Note: the PDK is modified. The flow below ran on ASAP7 with modified .lib files, in which the cells' delays, pin capacitances and power were randomly rescaled. The results are therefore not those of the original ASAP7. The other PDK files (.lef, .gds, wire RC) are unchanged.

[src/rtl/timer_chime_if.sv]
// timer_chime_if
// Bundles the control and annunciator signals of timer_chime_ctrl.
//   master : driven by whoever supplies the controls (set buttons, alarm slots, stop)
//   slave  : timer_chime_ctrl itself, producing BCD time, tick, buzzer code, alarm_hit
// Slot k of alarm_time occupies bits [16k+15:16k] as {h1,h2,m1,m2} in BCD.
interface timer_chime_if #(
  parameter int NUM_ALARMS = 2
);
  logic                        set_min;
  logic                        set_hour;
  logic [NUM_ALARMS-1:0]       alarm_en;
  logic [16*NUM_ALARMS-1:0]    alarm_time;
  logic                        alarm_stop;
  logic [3:0]                  h1;
  logic [3:0]                  h2;
  logic [3:0]                  m1;
  logic [3:0]                  m2;
  logic [3:0]                  s1;
  logic [3:0]                  s2;
  logic                        tick;
  logic [1:0]                  bee_in;
  logic [NUM_ALARMS-1:0]       alarm_hit;

  modport master (
    output set_min, set_hour, alarm_en, alarm_time, alarm_stop,
    input  h1, h2, m1, m2, s1, s2, tick, bee_in, alarm_hit
  );

  modport slave (
    input  set_min, set_hour, alarm_en, alarm_time, alarm_stop,
    output h1, h2, m1, m2, s1, s2, tick, bee_in, alarm_hit
  );
endinterface

[src/rtl/timer_chime_ctrl.sv]
// timer_chime_ctrl
// Single-clock BCD hh:mm:ss timekeeper with fast minute/hour setting, hourly
// chime and NUM_ALARMS alarm slots driving a 2-bit buzzer code.
//   clk  : system clock
//   rst  : asynchronous active-high reset
//   bus  : timer_chime_if.slave
//          inputs  set_min, set_hour, alarm_en, alarm_time, alarm_stop
//          outputs h1..s2 (BCD time), tick (1 pulse/s), bee_in
//                  (00 silent, 01 short, 10 long, 11 alarm), alarm_hit
module timer_chime_ctrl #(
  parameter int TICK_DIV   = 100_000_000,
  parameter int FAST_DIV   = 25_000_000,
  parameter int NUM_ALARMS = 2,
  parameter int ALARM_LEN  = 30
) (
  input logic          clk,
  input logic          rst,
  timer_chime_if.slave bus
);

  localparam int PW = $clog2(TICK_DIV);
  localparam int SW = (FAST_DIV > 1) ? $clog2(FAST_DIV) : 1;
  localparam int RW = $clog2(ALARM_LEN + 1);

  localparam logic [PW-1:0] PRESC_MAX = PW'(TICK_DIV - 1);
  localparam logic [PW-1:0] PRESC_ONE = PW'(1);
  localparam logic [SW-1:0] STEP_MAX  = SW'(FAST_DIV - 1);
  localparam logic [SW-1:0] STEP_ONE  = SW'(1);
  localparam logic [RW-1:0] RING_LOAD = RW'(ALARM_LEN);
  localparam logic [RW-1:0] RING_ONE  = RW'(1);

  typedef enum logic [1:0] {MODE_RUN, MODE_SETM, MODE_SETH} mode_e;
  typedef enum logic {ST_IDLE, ST_RING} state_e;

  // Packed {tens, ones} BCD pairs
  logic [7:0]            hour_q, hour_d;
  logic [7:0]            min_q,  min_d;
  logic [7:0]            sec_q,  sec_d;
  logic [PW-1:0]         presc_q, presc_d;
  logic                  tick_q, tick_d;
  logic [SW-1:0]         step_q, step_d;
  state_e                state_q, state_d;
  logic [RW-1:0]         ring_cnt_q, ring_cnt_d;
  logic [NUM_ALARMS-1:0] hit_q, hit_d;
  logic [1:0]            bee_q, bee_d;

  mode_e                 mode;
  logic                  step_fire;
  logic                  trigger;
  logic [NUM_ALARMS-1:0] match;
  logic [15:0]           slot;

  // Increment a 00..59 BCD pair with wrap to 00
  function automatic logic [7:0] inc_base60(input logic [7:0] v);
    logic [7:0] r;
    if (v[3:0] == 4'd9) begin
      r[3:0] = 4'd0;
      r[7:4] = (v[7:4] == 4'd5) ? 4'd0 : v[7:4] + 4'd1;
    end else begin
      r[7:4] = v[7:4];
      r[3:0] = v[3:0] + 4'd1;
    end
    return r;
  endfunction

  // Increment a 00..23 BCD pair with wrap to 00
  function automatic logic [7:0] inc_hour(input logic [7:0] v);
    logic [7:0] r;
    if (v == 8'h23) begin
      r = 8'h00;
    end else if (v[3:0] == 4'd9) begin
      r = {v[7:4] + 4'd1, 4'd0};
    end else begin
      r = {v[7:4], v[3:0] + 4'd1};
    end
    return r;
  endfunction

  // Malformed slots are simply never matched; with nibbles <= 9 a plain
  // 8-bit compare against the BCD limit is a numeric compare.
  function automatic logic slot_valid(input logic [15:0] s);
    return (s[15:12] <= 4'd9) && (s[11:8] <= 4'd9) &&
           (s[7:4]   <= 4'd9) && (s[3:0]  <= 4'd9) &&
           (s[15:8]  <= 8'h23) && (s[7:0] <= 8'h59);
  endfunction

  // Next-state logic: prescaler, time digits, set stepping, alarm FSM and
  // buzzer code. Alarm and buzzer look at next-state time so they change in
  // the same cycle as the digits.
  always_comb begin
    mode       = MODE_RUN;
    presc_d    = presc_q;
    tick_d     = 1'b0;
    step_d     = '0;
    step_fire  = 1'b0;
    hour_d     = hour_q;
    min_d      = min_q;
    sec_d      = sec_q;
    trigger    = 1'b0;
    match      = '0;
    slot       = '0;
    state_d    = state_q;
    ring_cnt_d = ring_cnt_q;
    hit_d      = hit_q;
    bee_d      = 2'b00;

    if (bus.set_min) begin
      mode = MODE_SETM;
    end else if (bus.set_hour) begin
      mode = MODE_SETH;
    end

    presc_d = (presc_q == PRESC_MAX) ? '0 : presc_q + PRESC_ONE;
    tick_d  = (presc_d == PRESC_MAX);

    if (mode == MODE_RUN) begin
      if (tick_q) begin
        sec_d = inc_base60(sec_q);
        if (sec_q == 8'h59) begin
          min_d = inc_base60(min_q);
          if (min_q == 8'h59) begin
            hour_d = inc_hour(hour_q);
          end
        end
      end
    end else begin
      // Step counter free-runs while any set button is held; switching
      // between minute and hour setting keeps its phase.
      step_fire = (step_q == STEP_MAX);
      step_d    = step_fire ? '0 : step_q + STEP_ONE;
      sec_d     = 8'h00;
      if (step_fire) begin
        if (mode == MODE_SETM) begin
          min_d = inc_base60(min_q);
        end else begin
          hour_d = inc_hour(hour_q);
        end
      end
    end

    trigger = (mode == MODE_RUN) && tick_q && (sec_q == 8'h59);
    for (int k = 0; k < NUM_ALARMS; k++) begin
      slot     = bus.alarm_time[16*k +: 16];
      match[k] = trigger && bus.alarm_en[k] && slot_valid(slot) &&
                 (slot == {hour_d, min_d});
    end

    // Stop and set mode dominate so a simultaneous trigger is discarded
    if (bus.alarm_stop || (mode != MODE_RUN)) begin
      state_d    = ST_IDLE;
      ring_cnt_d = '0;
      hit_d      = '0;
    end else if (|match) begin
      state_d    = ST_RING;
      ring_cnt_d = RING_LOAD;
      hit_d      = hit_q | match;
    end else if ((state_q == ST_RING) && tick_q) begin
      if (ring_cnt_q == RING_ONE) begin
        state_d    = ST_IDLE;
        ring_cnt_d = '0;
        hit_d      = '0;
      end else begin
        ring_cnt_d = ring_cnt_q - RING_ONE;
      end
    end

    if (mode == MODE_RUN) begin
      if ((min_d == 8'h00) && (sec_d == 8'h00)) begin
        bee_d = 2'b10;
      end else if (state_d == ST_RING) begin
        bee_d = 2'b11;
      end else if ((min_d == 8'h59) && (sec_d[7:4] == 4'd5) && !sec_d[0]) begin
        bee_d = 2'b01;
      end
    end
  end

  // State registers
  always_ff @(posedge clk or posedge rst) begin
    if (rst) begin
      hour_q     <= 8'h00;
      min_q      <= 8'h00;
      sec_q      <= 8'h00;
      presc_q    <= '0;
      tick_q     <= 1'b0;
      step_q     <= '0;
      state_q    <= ST_IDLE;
      ring_cnt_q <= '0;
      hit_q      <= '0;
      bee_q      <= 2'b00;
    end else begin
      hour_q     <= hour_d;
      min_q      <= min_d;
      sec_q      <= sec_d;
      presc_q    <= presc_d;
      tick_q     <= tick_d;
      step_q     <= step_d;
      state_q    <= state_d;
      ring_cnt_q <= ring_cnt_d;
      hit_q      <= hit_d;
      bee_q      <= bee_d;
    end
  end

  assign bus.h1        = hour_q[7:4];
  assign bus.h2        = hour_q[3:0];
  assign bus.m1        = min_q[7:4];
  assign bus.m2        = min_q[3:0];
  assign bus.s1        = sec_q[7:4];
  assign bus.s2        = sec_q[3:0];
  assign bus.tick      = tick_q;
  assign bus.bee_in    = bee_q;
  assign bus.alarm_hit = hit_q;

endmodule

[src/flat_wrapper.sv]
// flat-port wrapper written by rule: the top's interface ports become plain ports
module timer_chime_ctrl_flat 
#(
  parameter int TICK_DIV   = 100_000_000,
  parameter int FAST_DIV   = 25_000_000,
  parameter int NUM_ALARMS = 2,
  parameter int ALARM_LEN  = 30
)
  (clk, rst, bus_set_min, bus_set_hour, bus_alarm_en, bus_alarm_time, bus_alarm_stop, bus_h1, bus_h2, bus_m1, bus_m2, bus_s1, bus_s2, bus_tick, bus_bee_in, bus_alarm_hit);
  timer_chime_if #(.NUM_ALARMS(NUM_ALARMS)) bus_i ();
  input logic clk;
  input logic rst;
  input wire logic [$bits(bus_i.set_min)-1:0] bus_set_min;
  input wire logic [$bits(bus_i.set_hour)-1:0] bus_set_hour;
  input wire logic [$bits(bus_i.alarm_en)-1:0] bus_alarm_en;
  input wire logic [$bits(bus_i.alarm_time)-1:0] bus_alarm_time;
  input wire logic [$bits(bus_i.alarm_stop)-1:0] bus_alarm_stop;
  output wire logic [$bits(bus_i.h1)-1:0] bus_h1;
  output wire logic [$bits(bus_i.h2)-1:0] bus_h2;
  output wire logic [$bits(bus_i.m1)-1:0] bus_m1;
  output wire logic [$bits(bus_i.m2)-1:0] bus_m2;
  output wire logic [$bits(bus_i.s1)-1:0] bus_s1;
  output wire logic [$bits(bus_i.s2)-1:0] bus_s2;
  output wire logic [$bits(bus_i.tick)-1:0] bus_tick;
  output wire logic [$bits(bus_i.bee_in)-1:0] bus_bee_in;
  output wire logic [$bits(bus_i.alarm_hit)-1:0] bus_alarm_hit;
  assign bus_i.set_min = bus_set_min;
  assign bus_i.set_hour = bus_set_hour;
  assign bus_i.alarm_en = bus_alarm_en;
  assign bus_i.alarm_time = bus_alarm_time;
  assign bus_i.alarm_stop = bus_alarm_stop;
  assign bus_h1 = bus_i.h1;
  assign bus_h2 = bus_i.h2;
  assign bus_m1 = bus_i.m1;
  assign bus_m2 = bus_i.m2;
  assign bus_s1 = bus_i.s1;
  assign bus_s2 = bus_i.s2;
  assign bus_tick = bus_i.tick;
  assign bus_bee_in = bus_i.bee_in;
  assign bus_alarm_hit = bus_i.alarm_hit;
  timer_chime_ctrl #(.TICK_DIV(TICK_DIV), .FAST_DIV(FAST_DIV), .NUM_ALARMS(NUM_ALARMS), .ALARM_LEN(ALARM_LEN)) u_core (.clk(clk), .rst(rst), .bus(bus_i));
endmodule
[config.mk]
export PLATFORM = asap7
export DESIGN_NAME = timer_chime_ctrl_flat
export DESIGN_NICKNAME = d
export VERILOG_FILES = /design/src/rtl/timer_chime_if.sv /design/src/rtl/timer_chime_ctrl.sv /design/src/flat_wrapper.sv
export SDC_FILE = /design/constraint.sdc
export NUM_CORES = 1
export LEC_CHECK = 0
export ABC_AREA = 1
export BUFFER_PORTS_ARGS = -buffer_cell BUFx2_ASAP7_75t_R
export CAP_MARGIN = 20
export CORE_UTILIZATION = 32
export CORNER = WC
export DETAILED_ROUTE_END_ITERATION = 7
export GPL_ROUTABILITY_DRIVEN = 1
export PLACE_DENSITY_LB_ADDON = 0.05
export SLEW_MARGIN = 25
export SYNTH_ARGS = -nofsm -noshare
export SYNTH_HDL_FRONTEND = slang
export SYNTH_SLANG_ARGS = --single-unit
export WC_NLDM_LIB_FILES = /design/modified/asap7sc7p5t_AO_RVT_SS_nldm_211120.lib /design/modified/asap7sc7p5t_INVBUF_RVT_SS_nldm_220122.lib /design/modified/asap7sc7p5t_OA_RVT_SS_nldm_211120.lib /design/modified/asap7sc7p5t_SIMPLE_RVT_SS_nldm_211120.lib /design/modified/asap7sc7p5t_SEQ_RVT_SS_nldm_220123.lib
[constraint.sdc]
# times in ps, capacitances in fF
create_clock -name clk -period 1120 [get_ports clk]
set_clock_uncertainty 5 [all_clocks]
set_input_delay 280 -clock clk [delete_from_list [all_inputs] [get_ports clk]]
set_output_delay 280 -clock clk [all_outputs]
set_load 0.5 [all_outputs]
[asap7_excerpts/config.mk]
# From asap7/config.mk (excerpt)
# The design's config.mk overrides what is set with ?=.
export DONT_USE_CELLS          = *x1p*_ASAP7* *xp*_ASAP7*
export DONT_USE_CELLS          += SDF* ICG*
export MIN_ROUTING_LAYER       ?= M2
export MIN_CLK_ROUTING_LAYER   ?= M4
export MAX_ROUTING_LAYER       ?= M7
[asap7_excerpts/tech.lef]
# From asap7/lef/asap7_tech_1x_201209.lef (excerpt)
LAYER M2
  TYPE ROUTING ;
  DIRECTION HORIZONTAL ;
  WIDTH 0.018 ;
  PITCH 0.045 0.036 ;
END M2
LAYER M3
  TYPE ROUTING ;
  DIRECTION VERTICAL ;
  PITCH 0.036 ;
  WIDTH 0.018 ;
END M3
LAYER M4
  TYPE ROUTING ;
  DIRECTION HORIZONTAL ;
  PITCH 0.048 ;
  WIDTH 0.024 ;
END M4
LAYER M5
  TYPE ROUTING ;
  DIRECTION VERTICAL ;
  PITCH 0.048 ;
  WIDTH 0.024 ;
END M5
LAYER M6
  TYPE ROUTING ;
  DIRECTION HORIZONTAL ;
  PITCH 0.064 ;
  WIDTH 0.032 ;
END M6
LAYER M7
  TYPE ROUTING ;
  DIRECTION VERTICAL ;
  PITCH 0.064 ;
  WIDTH 0.032 ;
  TYPE ROUTING ;
  DIRECTION VERTICAL ;
END M7
# From asap7/lef/asap7sc7p5t_28_R_1x_220121a.lef (excerpt)
SITE asap7sc7p5t
  CLASS CORE ;
  SIZE 0.054 BY 0.270 ;
END asap7sc7p5t
[asap7_excerpts/setRC.tcl]
# From asap7/setRC.tcl (excerpt)
# Resistance in kohm and capacitance in fF, per um of wire. Final timing uses extracted values instead.
set_layer_rc -layer M2 -resistance 4.62311E-02 -capacitance 1.84542E-01
set_layer_rc -layer M3 -resistance 3.63251E-02 -capacitance 1.53955E-01
set_layer_rc -layer M4 -resistance 2.03083E-02 -capacitance 1.89434E-01
set_layer_rc -layer M5 -resistance 1.93005E-02 -capacitance 1.71593E-01
set_layer_rc -layer M6 -resistance 1.18619E-02 -capacitance 1.76146E-01
set_layer_rc -layer M7 -resistance 1.25311E-02 -capacitance 1.47030E-01
set_wire_rc -signal -resistance 3.23151E-02 -capacitance 1.73323E-01
set_wire_rc -clock -resistance 5.13971E-02 -capacitance 1.44549E-01
[asap7_excerpts/modified/cells.lib]
/* modified .lib: these are not the original PDK's values */
/* An excerpt, not the whole library; the values are the modified ones that the flow read. Cells:
   for some kinds of gate, the type with the most total area after synthesis. It also covers part of
   the worst setup path after layout. Some of that path's arcs have their delay table, with only the
   index points near the path's slews and loads. Further tables are examples, with their first few
   index points only. All files have the units and conditions of the first. Everything else is left
   out. */
/* /design/modified/asap7sc7p5t_AO_RVT_SS_nldm_211120.lib (modified) */
library (asap7sc7p5t_AO_RVT_SS_nldm_211120) {
  delay_model : table_lookup;
  capacitive_load_unit (1,ff);
  leakage_power_unit : "1pW";
  time_unit : "1ps";
  voltage_unit : "1V";
  nom_voltage : 0.63;
  lu_table_template (delay_template_7x7_x1) {
    variable_1 : input_net_transition;
    variable_2 : total_output_net_capacitance;
  }
  cell (AO21x1_ASAP7_75t_R) {
    area : 0.08748;
    leakage_power () {
      value : 2536.96;
    }
    pin (Y) {
      direction : output;
      function : "(A1 * A2) + (B)";
      max_capacitance : 46.08;
    }
    pin (A1) {
      direction : input;
      capacitance : 0.663713;
    }
    pin (A2) {
      direction : input;
      capacitance : 0.681445;
    }
    pin (B) {
      direction : input;
      capacitance : 0.682592;
    }
  }
  cell (AOI21x1_ASAP7_75t_R) {
    area : 0.11664;
    pin (Y) {
      direction : output;
      function : "(!A1 * !B) + (!A2 * !B)";
      max_capacitance : 23.04;
      timing () {
        related_pin : "A1";
        timing_sense : negative_unate;
        timing_type : combinational;
        cell_rise (delay_template_7x7_x1) {
          index_1 ("10, 20, 40");
          index_2 ("0.36, 0.72");
          values ( \
            "11.3807, 13.5102", \
            "13.3157, 15.5491", \
            "15.7707, 18.5268" \
          );
        }
      }
    }
    pin (A1) {
      direction : input;
      capacitance : 1.32799;
    }
    pin (A2) {
      direction : input;
      capacitance : 1.1421;
    }
    pin (B) {
      direction : input;
      capacitance : 1.37559;
    }
  }
}
/* /design/modified/asap7sc7p5t_INVBUF_RVT_SS_nldm_220122.lib (modified) */
library (asap7sc7p5t_INVBUF_RVT_SS_nldm_211120) {
  lu_table_template (delay_template_7x7_x1) {
    variable_1 : input_net_transition;
    variable_2 : total_output_net_capacitance;
  }
  power_lut_template (power_template_7x7_x1) {
    variable_1 : input_transition_time;
    variable_2 : total_output_net_capacitance;
  }
  cell (BUFx2_ASAP7_75t_R) {
    area : 0.0729;
    leakage_power () {
      value : 1678.45;
    }
    pin (Y) {
      direction : output;
      function : "A";
      max_capacitance : 92.16;
      timing () {
        related_pin : "A";
        timing_sense : positive_unate;
        timing_type : combinational;
        cell_fall (delay_template_7x7_x1) {
          index_1 ("5, 10");
          index_2 ("11.52, 23.04");
          values ( \
            "45.9468, 69.5486", \
            "47.3437, 70.9443" \
          );
        }
      }
    }
    pin (A) {
      direction : input;
      capacitance : 0.572345;
    }
  }
  cell (INVx1_ASAP7_75t_R) {
    area : 0.04374;
    leakage_power () {
      value : 862.733;
    }
    pin (Y) {
      direction : output;
      function : "!A";
      max_capacitance : 46.08;
      timing () {
        related_pin : "A";
        timing_sense : negative_unate;
        timing_type : combinational;
        cell_fall (delay_template_7x7_x1) {
          index_1 ("5, 10, 20, 40, 80");
          index_2 ("0.72, 1.44, 2.88, 5.76, 11.52");
          values ( \
            "4.45542, 6.40184, 10.2355, 17.8863, 33.2229", \
            "5.52118, 7.41125, 11.2813, 18.925, 34.2312", \
            "7.32672, 9.49476, 13.3423, 21.0206, 36.3204", \
            "9.8796, 12.9434, 17.5583, 25.2299, 40.4956", \
            "13.3235, 17.7402, 24.2153, 33.7392, 49.1473" \
          );
        }
      }
      internal_power () {
        related_pin : "A";
        rise_power (power_template_7x7_x1) {
          index_1 ("5, 10");
          index_2 ("0.72, 1.44");
          values ( \
            "0.128477, 0.13046", \
            "0.124804, 0.127631" \
          );
        }
      }
    }
    pin (A) {
      direction : input;
      capacitance : 0.625067;
    }
  }
}
/* /design/modified/asap7sc7p5t_OA_RVT_SS_nldm_211120.lib (modified) */
library (asap7sc7p5t_OA_RVT_SS_nldm_211120) {
  lu_table_template (delay_template_7x7_x1) {
    variable_1 : input_net_transition;
    variable_2 : total_output_net_capacitance;
  }
  cell (OAI21x1_ASAP7_75t_R) {
    area : 0.11664;
    leakage_power () {
      value : 1508.28;
    }
    pin (Y) {
      direction : output;
      function : "(!A1 * !A2) + (!B)";
      max_capacitance : 46.08;
      timing () {
        related_pin : "A1";
        timing_sense : negative_unate;
        timing_type : combinational;
        cell_rise (delay_template_7x7_x1) {
          index_1 ("5, 10");
          index_2 ("0.72, 1.44");
          values ( \
            "12.543, 16.4243", \
            "13.714, 17.5768" \
          );
        }
      }
    }
    pin (A1) {
      direction : input;
      capacitance : 0.966546;
    }
    pin (A2) {
      direction : input;
      capacitance : 0.821905;
    }
    pin (B) {
      direction : input;
      capacitance : 1.09751;
    }
  }
}
/* /design/modified/asap7sc7p5t_SIMPLE_RVT_SS_nldm_211120.lib (modified) */
library (asap7sc7p5t_SIMPLE_RVT_SS_nldm_211120) {
  lu_table_template (delay_template_7x7_x1) {
    variable_1 : input_net_transition;
    variable_2 : total_output_net_capacitance;
  }
  power_lut_template (power_template_7x7_x1) {
    variable_1 : input_transition_time;
    variable_2 : total_output_net_capacitance;
  }
  cell (AND4x1_ASAP7_75t_R) {
    area : 0.10206;
    leakage_power () {
      value : 1521.74;
    }
    pin (Y) {
      direction : output;
      function : "(A * B * C * D)";
      max_capacitance : 46.08;
      timing () {
        related_pin : "A";
        timing_sense : positive_unate;
        timing_type : combinational;
        cell_rise (delay_template_7x7_x1) {
          index_1 ("5, 10");
          index_2 ("0.72, 1.44, 2.88");
          values ( \
            "29.387, 34.2729, 42.5641", \
            "30.1659, 35.0344, 43.2637" \
          );
        }
      }
    }
    pin (A) {
      direction : input;
      capacitance : 0.663673;
    }
    pin (B) {
      direction : input;
      capacitance : 0.613129;
    }
    pin (C) {
      direction : input;
      capacitance : 0.608771;
    }
    pin (D) {
      direction : input;
      capacitance : 0.631777;
    }
  }
  cell (NAND2x1_ASAP7_75t_R) {
    area : 0.08748;
    leakage_power () {
      value : 1438.06;
    }
    pin (Y) {
      direction : output;
      function : "(!A) + (!B)";
      max_capacitance : 46.08;
      timing () {
        related_pin : "B";
        timing_sense : negative_unate;
        timing_type : combinational;
        cell_fall (delay_template_7x7_x1) {
          index_1 ("20, 40");
          index_2 ("1.44, 2.88");
          values ( \
            "11.2588, 15.3873", \
            "14.7293, 19.8847" \
          );
        }
      }
      internal_power () {
        related_pin : "B";
        rise_power (power_template_7x7_x1) {
          index_1 ("5, 10, 20");
          index_2 ("0.72, 1.44, 2.88");
          values ( \
            "0.281798, 0.290612, 0.297024", \
            "0.270224, 0.281261, 0.288905", \
            "0.261237, 0.267191, 0.278334" \
          );
        }
      }
    }
    pin (A) {
      direction : input;
      capacitance : 1.01739;
    }
    pin (B) {
      direction : input;
      capacitance : 1.01689;
    }
  }
  cell (NOR2x1_ASAP7_75t_R) {
    area : 0.08748;
    leakage_power () {
      value : 1474.26;
    }
    pin (Y) {
      direction : output;
      function : "(!A * !B)";
      max_capacitance : 46.08;
      timing () {
        related_pin : "A";
        timing_sense : negative_unate;
        timing_type : combinational;
        cell_rise (delay_template_7x7_x1) {
          index_1 ("40, 80, 160");
          index_2 ("0.72, 1.44, 2.88, 5.76");
          values ( \
            "21.6268, 27.0712, 36.5415, 54.385", \
            "26.0505, 32.959, 44.2903, 64.0392", \
            "30.5383, 39.7686, 54.6585, 79.0997" \
          );
        }
      }
    }
    pin (A) {
      direction : input;
      capacitance : 1.03423;
    }
    pin (B) {
      direction : input;
      capacitance : 1.05122;
    }
  }
  cell (OR2x2_ASAP7_75t_R) {
    area : 0.08748;
    pin (Y) {
      direction : output;
      function : "(A) + (B)";
      max_capacitance : 92.16;
      timing () {
        related_pin : "B";
        timing_sense : positive_unate;
        timing_type : combinational;
        cell_fall (delay_template_7x7_x1) {
          index_1 ("40, 80, 160");
          index_2 ("1.44, 2.88, 5.76");
          values ( \
            "30.1743, 33.6535, 39.3926", \
            "36.804, 40.439, 46.3663", \
            "45.5666, 49.4066, 55.5216" \
          );
        }
      }
    }
    pin (A) {
      direction : input;
      capacitance : 0.581832;
    }
    pin (B) {
      direction : input;
      capacitance : 0.59879;
    }
  }
  cell (OR3x1_ASAP7_75t_R) {
    area : 0.08748;
    leakage_power () {
      value : 1862.7;
    }
    pin (Y) {
      direction : output;
      function : "(A) + (B) + (C)";
      max_capacitance : 46.08;
    }
    pin (A) {
      direction : input;
      capacitance : 0.67549;
    }
    pin (B) {
      direction : input;
      capacitance : 0.628411;
    }
    pin (C) {
      direction : input;
      capacitance : 0.629052;
    }
  }
  cell (TIEHIx1_ASAP7_75t_R) {
    area : 0.04374;
    leakage_power () {
      value : 1.76049;
    }
    pin (H) {
      direction : output;
      function : "1";
    }
  }
  cell (XOR2x2_ASAP7_75t_R) {
    area : 0.16038;
    leakage_power () {
      value : 5365.19;
    }
    pin (Y) {
      direction : output;
      function : "(A * !B) + (!A * B)";
      max_capacitance : 92.16;
      timing () {
        related_pin : "A";
        timing_sense : positive_unate;
        timing_type : combinational;
        when : "!B";
        cell_rise (delay_template_7x7_x1) {
          index_1 ("5, 10");
          index_2 ("1.44, 2.88, 5.76");
          values ( \
            "20.4099, 24.1823, 30.6822", \
            "21.3098, 25.0742, 31.5695" \
          );
        }
      }
    }
    pin (A) {
      direction : input;
      capacitance : 1.13532;
    }
    pin (B) {
      direction : input;
      capacitance : 1.20755;
    }
  }
}
/* /design/modified/asap7sc7p5t_SEQ_RVT_SS_nldm_220123.lib (modified) */
library (asap7sc7p5t_SEQ_RVT_SS_nldm_220123) {
  lu_table_template (delay_template_7x7) {
    variable_1 : input_net_transition;
    variable_2 : total_output_net_capacitance;
  }
  power_lut_template (passive_power_template_7x1) {
    variable_1 : input_transition_time;
  }
  cell (DFFASRHQNx1_ASAP7_75t_R) {
    area : 0.37908;
    leakage_power () {
      value : 4725.18;
    }
    pin (QN) {
      direction : output;
      function : "IQN";
      max_capacitance : 46.08;
      timing () {
        related_pin : "CLK";
        timing_sense : non_unate;
        timing_type : rising_edge;
        cell_rise (delay_template_7x7) {
          index_1 ("5, 10, 20");
          index_2 ("0.72, 1.44");
          values ( \
            "56.5583, 62.6564", \
            "57.9398, 64.049", \
            "60.7285, 66.8435" \
          );
        }
      }
    }
    pin (CLK) {
      direction : input;
      capacitance : 0.425302;
      internal_power () {
        when : "(!D * !RESETN * !SETN * !QN)";
        rise_power (passive_power_template_7x1) {
          index_1 ("5, 10, 20");
          values ( \
            "0.244108, 0.2423, 0.239437" \
          );
        }
      }
    }
    pin (D) {
      direction : input;
      capacitance : 0.517255;
    }
    pin (RESETN) {
      direction : input;
      capacitance : 0.689944;
    }
    pin (SETN) {
      direction : input;
      capacitance : 1.00588;
    }
    ff (IQN,IQNN) {
      clear : "!SETN";
      clocked_on : "CLK";
      next_state : "!D";
      preset : "!RESETN";
    }
  }
}
(results with the modified .lib)
### Yosys cells after proc, flatten, opt, wreduce, memory -nomap -nowiden

Index checks and enable logic that the tools add are counted.

* register bits: 87
* output and inout bits: 29
* input bits: 39

* bitwise operators: 1
* $add $sub $neg: 9
* mux-type cells: 40
* reductions and logical operators: 32
* $lt $le $gt $ge: 12
* equal/unequal tests: 17

Operators with widths (number)
* $mux W8: 17
* $eq A27 B27 Y1 const B: 2
* $mux W25: 2
* $eq A16 B16 Y1: 2
* $le A4 B4 Y1 const B: 8
* $add A27 B1 Y27 const B: 1
* $mux W27: 1
* $add A25 B1 Y25 const B: 1
* $eq A25 B25 Y1 const B: 1
* $add A4 B1 Y4 const B: 6
* $eq A8 B7 Y1 const B: 3
* $logic_and A1 B1 Y1: 22
* $mux W5: 4
* $mux W2: 9
* $le A8 B6 Y1 const B: 2
* $le A8 B7 Y1 const B: 2
* $logic_not A8 Y1: 2
* $eq A4 B3 Y1 const B: 3
* $eq A4 B4 Y1 const B: 3
* $eq A8 B6 Y1 const B: 1
* $mux W4: 2
* $reduce_bool A3 Y1: 2
* $eq A5 B1 Y1 const B: 1
* $mux W1: 5
* other kinds (9): 9

### Longest topological paths before layout

* word-level depth: 15
* gate-level depth with buffers: 25
* depth with buffers taken out: 24

### Worst setup path after synthesis

OpenSTA, ideal clock, no wires.

* path kind: input -> register
* start point: input bus_set_min
* end point: register u_core.hit_q[0] (netlist: u_core.bus.alarm_hit[0])
* path buffers: 2
* required time: 1088.3 ps
* cell stages on the path: 19
* path slack: 453.8 ps
* arrival time: 634.6 ps
* cells stage by stage: BUFx3 -> OR3x1 -> INVx1 -> NAND3x1 -> BUFx3 -> OR3x1 -> OAI21x1 -> INVx2 -> NAND3x1 -> NAND2x1 -> NAND3x1 -> NOR2x1 -> NAND3x1 -> INVx2 -> NAND2x2 -> NAND2x2 -> INVx1 -> NAND2x1 -> AOI21x1

* cells in the longest elaborated chain, start to end: 10

Ends and longest elaborated chain
* from (decl): line flat_wrapper.sv:13 `input wire logic [$bits(bus_i.set_min)-1:0] bus_set_min;`
* $mux W2 (*): line timer_chime_ctrl.sv:107 `if (bus.set_min) begin`
* $eq A2 B1 Y1 / $logic_not A2 Y1 (equally long branches): line timer_chime_ctrl.sv:133, timer_chime_ctrl.sv:116, timer_chime_ctrl.sv:141
* $mux W8 / $logic_and A1 B1 Y1 (equally long branches): line timer_chime_ctrl.sv:133, timer_chime_ctrl.sv:141
* $mux W8 / $logic_and A1 B1 Y1 (equally long branches): line timer_chime_ctrl.sv:132, timer_chime_ctrl.sv:141
* $mux W8 / $logic_and A1 B1 Y1 (equally long branches): line timer_chime_ctrl.sv:116, timer_chime_ctrl.sv:144
* $eq A16 B16 Y1 / $logic_and A1 B1 Y1 (equally long branches): line timer_chime_ctrl.sv:145, timer_chime_ctrl.sv:144
* $logic_and A1 B1 Y1: line timer_chime_ctrl.sv:144 `match[k] = trigger && bus.alarm_en[k] && slot_valid(slot) &&`
* $reduce_or A2 Y1 / $or A2 B2 Y2 (equally long branches): line timer_chime_ctrl.sv:153, timer_chime_ctrl.sv:156
* $reduce_bool A3 Y1 (no line) / $mux W2 (equally long branches)
* $reduce_and A2 Y1 (no line) / $mux W2 (equally long branches)
* to (signal assigned): line timer_chime_ctrl.sv:200 `hit_q <= hit_d;`
* to (decl): line timer_chime_ctrl.sv:44 `logic [NUM_ALARMS-1:0] hit_q, hit_d;`

Every way passes the cells marked *; elsewhere a longest branch is shown, timed or not.
A chain may end at the register's enable or synchronous reset.

### Worst setup path in the final report

Ends and elaborated chain as after synthesis.

### Cells and area after synthesis, for the excerpt's cell types

Instances and area
* DFFASRHQNx1: number 87, area 32.980 sq um
* NAND2x1: number 189, area 16.534 sq um
* INVx1: number 228, area 9.973 sq um
* OAI21x1: number 61, area 7.115 sq um
* XOR2x2: number 44, area 7.057 sq um
* AO21x1: number 63, area 5.511 sq um
* OR3x1: number 62, area 5.424 sq um
* NOR2x1: number 35, area 3.062 sq um
* AOI21x1: number 15, area 1.750 sq um
* AND4x1: number 13, area 1.327 sq um
* BUFx2: number 8, area 0.583 sq um
* OR2x2: number 6, area 0.525 sq um
* TIEHIx1: number 1, area 0.044 sq um
* types not in the excerpt (27): number 171, area 22.395 sq um
* all cells: number 983, area 114.278 sq um

### Worst setup path after layout, arc by arc

With extracted wires. A load is pins plus wire; the timer also models wire resistance, so a delay can differ from the table's value at that load.

* path kind: input -> register
* arrival at the input port: 280.0 ps

Arc by arc
* BUFx2: arc A to Y, edge in and out fall to fall, wire delay to the input 0.1 ps, input transition 0.3 ps, fanout 19, load capacitance 21.42 fF, cell delay 62.3 ps
* NOR2x1: arc A to Y, edge in and out fall to rise, wire delay to the input 4.7 ps, input transition 104.1 ps, fanout 3, load capacitance 2.40 fF, cell delay 43.2 ps
* BUFx2: arc A to Y, edge in and out rise to rise, wire delay to the input 0.1 ps, input transition 54.1 ps, fanout 20, load capacitance 23.85 fF, cell delay 94.0 ps
* OAI21x1: arc B to Y, edge in and out rise to fall, wire delay to the input 3.4 ps, input transition 155.0 ps, fanout 4, load capacitance 3.48 fF, cell delay 51.3 ps
* OR2x2: arc B to Y, edge in and out fall to fall, wire delay to the input 0.2 ps, input transition 59.1 ps, fanout 1, load capacitance 1.00 fF, cell delay 32.2 ps
* NAND2x1: arc A to Y, edge in and out fall to rise, wire delay to the input 0.0 ps, input transition 10.9 ps, fanout 1, load capacitance 0.69 fF, cell delay 11.0 ps
* INVx1: arc A to Y, edge in and out rise to fall, wire delay to the input 0.1 ps, input transition 12.9 ps, fanout 5, load capacitance 6.43 fF, cell delay 21.0 ps
* NAND3x1: arc C to Y, edge in and out fall to rise, wire delay to the input 0.4 ps, input transition 39.2 ps, fanout 1, load capacitance 0.69 fF, cell delay 21.2 ps
* INVx1: arc A to Y, edge in and out rise to fall, wire delay to the input 0.1 ps, input transition 21.6 ps, fanout 1, load capacitance 1.08 fF, cell delay 8.6 ps
* OAI21x1: arc A1 to Y, edge in and out fall to rise, wire delay to the input 0.1 ps, input transition 9.0 ps, fanout 1, load capacitance 0.92 fF, cell delay 14.5 ps
* INVx1: arc A to Y, edge in and out rise to fall, wire delay to the input 0.1 ps, input transition 21.7 ps, fanout 2, load capacitance 2.54 fF, cell delay 12.7 ps
* NAND2x1: arc B to Y, edge in and out fall to rise, wire delay to the input 0.2 ps, input transition 16.9 ps, fanout 1, load capacitance 0.70 fF, cell delay 10.6 ps
* INVx1: arc A to Y, edge in and out rise to fall, wire delay to the input 0.0 ps, input transition 13.4 ps, fanout 1, load capacitance 1.47 fF, cell delay 8.1 ps
* NAND3x1: arc B to Y, edge in and out fall to rise, wire delay to the input 0.1 ps, input transition 10.2 ps, fanout 1, load capacitance 1.59 fF, cell delay 16.4 ps
* INVx2: arc A to Y, edge in and out rise to fall, wire delay to the input 0.2 ps, input transition 28.2 ps, fanout 2, load capacitance 3.18 fF, cell delay 10.9 ps
* NAND2x2: arc B to Y, edge in and out fall to rise, wire delay to the input 0.2 ps, input transition 12.4 ps, fanout 3, load capacitance 4.73 fF, cell delay 16.6 ps
* NAND2x2: arc A to Y, edge in and out rise to fall, wire delay to the input 0.6 ps, input transition 29.1 ps, fanout 3, load capacitance 2.56 fF, cell delay 12.3 ps
* INVx1: arc A to Y, edge in and out fall to rise, wire delay to the input 0.1 ps, input transition 13.9 ps, fanout 3, load capacitance 3.22 fF, cell delay 16.0 ps
* NAND2x1: arc B to Y, edge in and out rise to fall, wire delay to the input 0.1 ps, input transition 28.2 ps, fanout 2, load capacitance 2.85 fF, cell delay 17.0 ps
* AOI21x1: arc A1 to Y, edge in and out fall to rise, wire delay to the input 0.2 ps, input transition 22.4 ps, fanout 1, load capacitance 0.64 fF, cell delay 15.4 ps

* arrival time: 786.6 ps
* required time: 1175.1 ps
* path slack: 388.5 ps

(results with the modified .lib)
==> reports/metrics.cfg <==
[status]
status = complete, no violations

[cts]
cts-resized-gates = 0
cts_inserted_buffers = 9
clock_path_buffers = 2
cts_hold_buf = 0
cts_root_buffer = BUFx4
postCtsSetupRepairBufs = 0
cts_htree_levels = 3
cts_tree = built
cts.clk_slew.worst_paths_ps = 37
worstSkewPairLatency_ps = 84
clock-sinks = 87

[sta]
drv_slew = 0
setup_slack_ps = 388.5
post-route-period-util_pct = 65.31
finalSetupTns_ps = 0
max_slew_margin_pct = 32.82
rsz0062_at_grt = no
fmax_mhz = 1367
worst_pin_slew_ps = 215.0
period_needed_ps = 731.5
setup_violations = 0
final-hold-violation-count = 0

[routing]
drcViolationCount = 0
drt_iter0_markers = 197
antenna_left = 0
vias_per_cell = 6.381
vias = 8155
wire_per_inst_um = 2.085
dr.pass1.iters = 3
wirelength_um = 2665

[placement]
place_ws_ps = 300.3
gp_congestion = 0.5481
post-place-cells = 1260
post-dp-hpwl_um = 2120
io_buffers = 67

[finish]
final_common_cell = INVx1
n_fill_cell = 1936
area_growth_pct = 11.58
layout_common_cells = INVx1, NAND2x1, DFFASRHQNx1, TIEHIx1, BUFx2
insertedDiodeCount = 0
drive_gt1_share_pct = 17.54
nets = 1174
instances_no_fill = 1278

[power]
leakagePower_uw = 1.557
p_per_area_nw_per_um2 = 1625
finalPower_uw = 207.2
peakVddDrop_uv = 467.1

[yosys]
ys_ff_latch = 87
ys.flop_type = DFFASRHQNx1
synth_top_area_cell = DFFASRHQNx1
syn_area_um2 = 114.3
netlist_top_cells_area = DFFASRHQNx1, NAND2x1, INVx1
async_flop_share_pct = 100.0
synth_top_area_share_pct = 28.86
netlist_instances = 983
synth_cell_type_count = 40
avgSynthCellArea_um2 = 0.1163
ys_seq_area_share_pct = 28.86
ys_warn_count = 1

[global_routing]
grt_pass1_wl_um = 4062
busiest_layer = M2
m3_usage_pct = 14.45
grt_pass1_vias = 7474
grtUsagem4_pct = 1.874
m2_usage_pct = 18.96
grtUsageTotal_pct = 7.560
grt-ovfl-total = 0
grt_start_max_net_pins = 53

[setup_path]
crit_path_max_fanout = 20
critical_path_class = in -> reg
arrival_ps = 787
startpoint_type = primary input
cp-end-kind = flip-flop
critPathRequiredTime_ps = 1175

[floorplan]
die_area_um2 = 436.7
rows = 69
initial_core_util_pct = 32.55
pin_count = 68
chipWidth_um = 20.90
core_um2 = 351.1
die_y_um = 20.90

[min_path]
worstHoldPathType = reg -> reg

[job]
maxCapViolations = 0

routing by layer:
| layer | wire length [µm] | share of wire, % | vias up |
|---|---|---|---|
| M6 | 0 | 0 | 0 |
| M2 | 1219 | 46 | 4572 |
| M5 | 49 | 1.8 | 0 |
| M3 | 1239 | 46 | 261 |
| M4 | 157 | 5.9 | 42 |
| M7 | 0 | 0 | - |
| M1 | - | - | 3280 |
cell usage after synthesis, drive strengths merged (5+ instances only):
cell type,count
AND2,12
OR4,11
OAI22,5
OAI21,61
OR2,6
AO21,64
XOR2,45
NAND3,61
INV,244
DFFASRHQN,87
AOI21,15
NAND2,207
AND3,10
OR3,62
NOR2,38
XNOR2,5
BUF,17
AND4,15
OR5,7
worst max-delay path, cell delays in order:
cell     delay [ps]
BUFx2            62
NOR2x1           43
BUFx2            94
OAI21x1          51
OR2x2            32
NAND2x1          11
INVx1            21
NAND3x1          21
INVx1             9
OAI21x1          15
INVx1            13
NAND2x1          11
INVx1             8
NAND3x1          16
INVx2            11
NAND2x2          17
NAND2x2          12
INVx1            16
NAND2x1          17
AOI21x1          15
area by class of cell:
| class | count | area (µm²) | area share, % |
|---|---|---|---|
| multi-input cells | 634 | 68.57 | 53.77 |
| repair buffers | 72 | 5.453 | 4.276 |
| clock inverters | 4 | 0.3353 | 0.2630 |
| well taps | 138 | 4.024 | 3.156 |
| tie cells | 87 | 3.805 | 2.984 |
| inverters | 244 | 11.01 | 8.632 |
| clock buffers | 12 | 1.341 | 1.052 |
| flip-flops and latches | 87 | 32.98 | 25.86 |
cells by family (layout without fill, tap and decap cells):
| logic type | Yosys count | after routing | share of synthesized area [%] |
|---|---|---|---|
| AND/OR/NAND/NOR | 432 | 432 | 38.89 |
| buffers and inverters | 261 | 332 | 11.10 |
| AO/OA/AOI/OAI | 152 | 152 | 14.06 |
| flip-flops | 87 | 87 | 28.86 |
| XOR/XNOR | 50 | 50 | 7.055 |
| other | 1 | 87 | 0.03828 |
worst paths after layout:
check	cells after the start	endpoint	start	slack, ps
max in group asynchronous	5	u_core.hour_q[6]	rst	679
hold reg to reg	0	u_core.presc_q[0]	u_core.presc_q[0]	66
setup / recovery	20	u_core.bus.alarm_hit[0]	bus_set_min	388
min in group asynchronous	2	u_core.sec_q[2]	rst	232
setup reg to reg	19	u_core.bus.alarm_hit[0]	u_core.bus.tick	562
hold / removal	0	u_core.presc_q[0]	u_core.presc_q[0]	66
sequential cells by signal, indices dropped and copies added (netlist names):
register,count
u_core.bus.bee_in,2
u_core.min_q,8
u_core.bus.alarm_hit,2
u_core.presc_q,27
u_core.state_q,1
u_core.sec_q,8
u_core.hour_q,8
u_core.bus.tick,1
u_core.ring_cnt_q,5
u_core.step_q,25
where the power goes:
group / switching (µW) / leakage (µW) / internal, µW / total, µW
clock network: 27.2 / 0.0264 / 27.0 / 54.2
logic: 45.2 / 1.33 / 44.8 / 91.3
registers: 6.04 / 0.199 / 55.5 / 61.7
through the flow:
step | cell area (µm²) | util [%] | hold WS [ps]
final | 127.5 | 36.32 | 65.98
after global routing | 127.5 | 36.32 | 69.15
after CTS | 127.2 | 36.22 | 66.89
after detailed placement | 125.5 | 35.74 | 66.29
after global placement | 125.5 | 35.74 | 66.97
after floorplan | 118.0 | - | 62.16
Note: power is estimated with default switching activity, not from simulation.
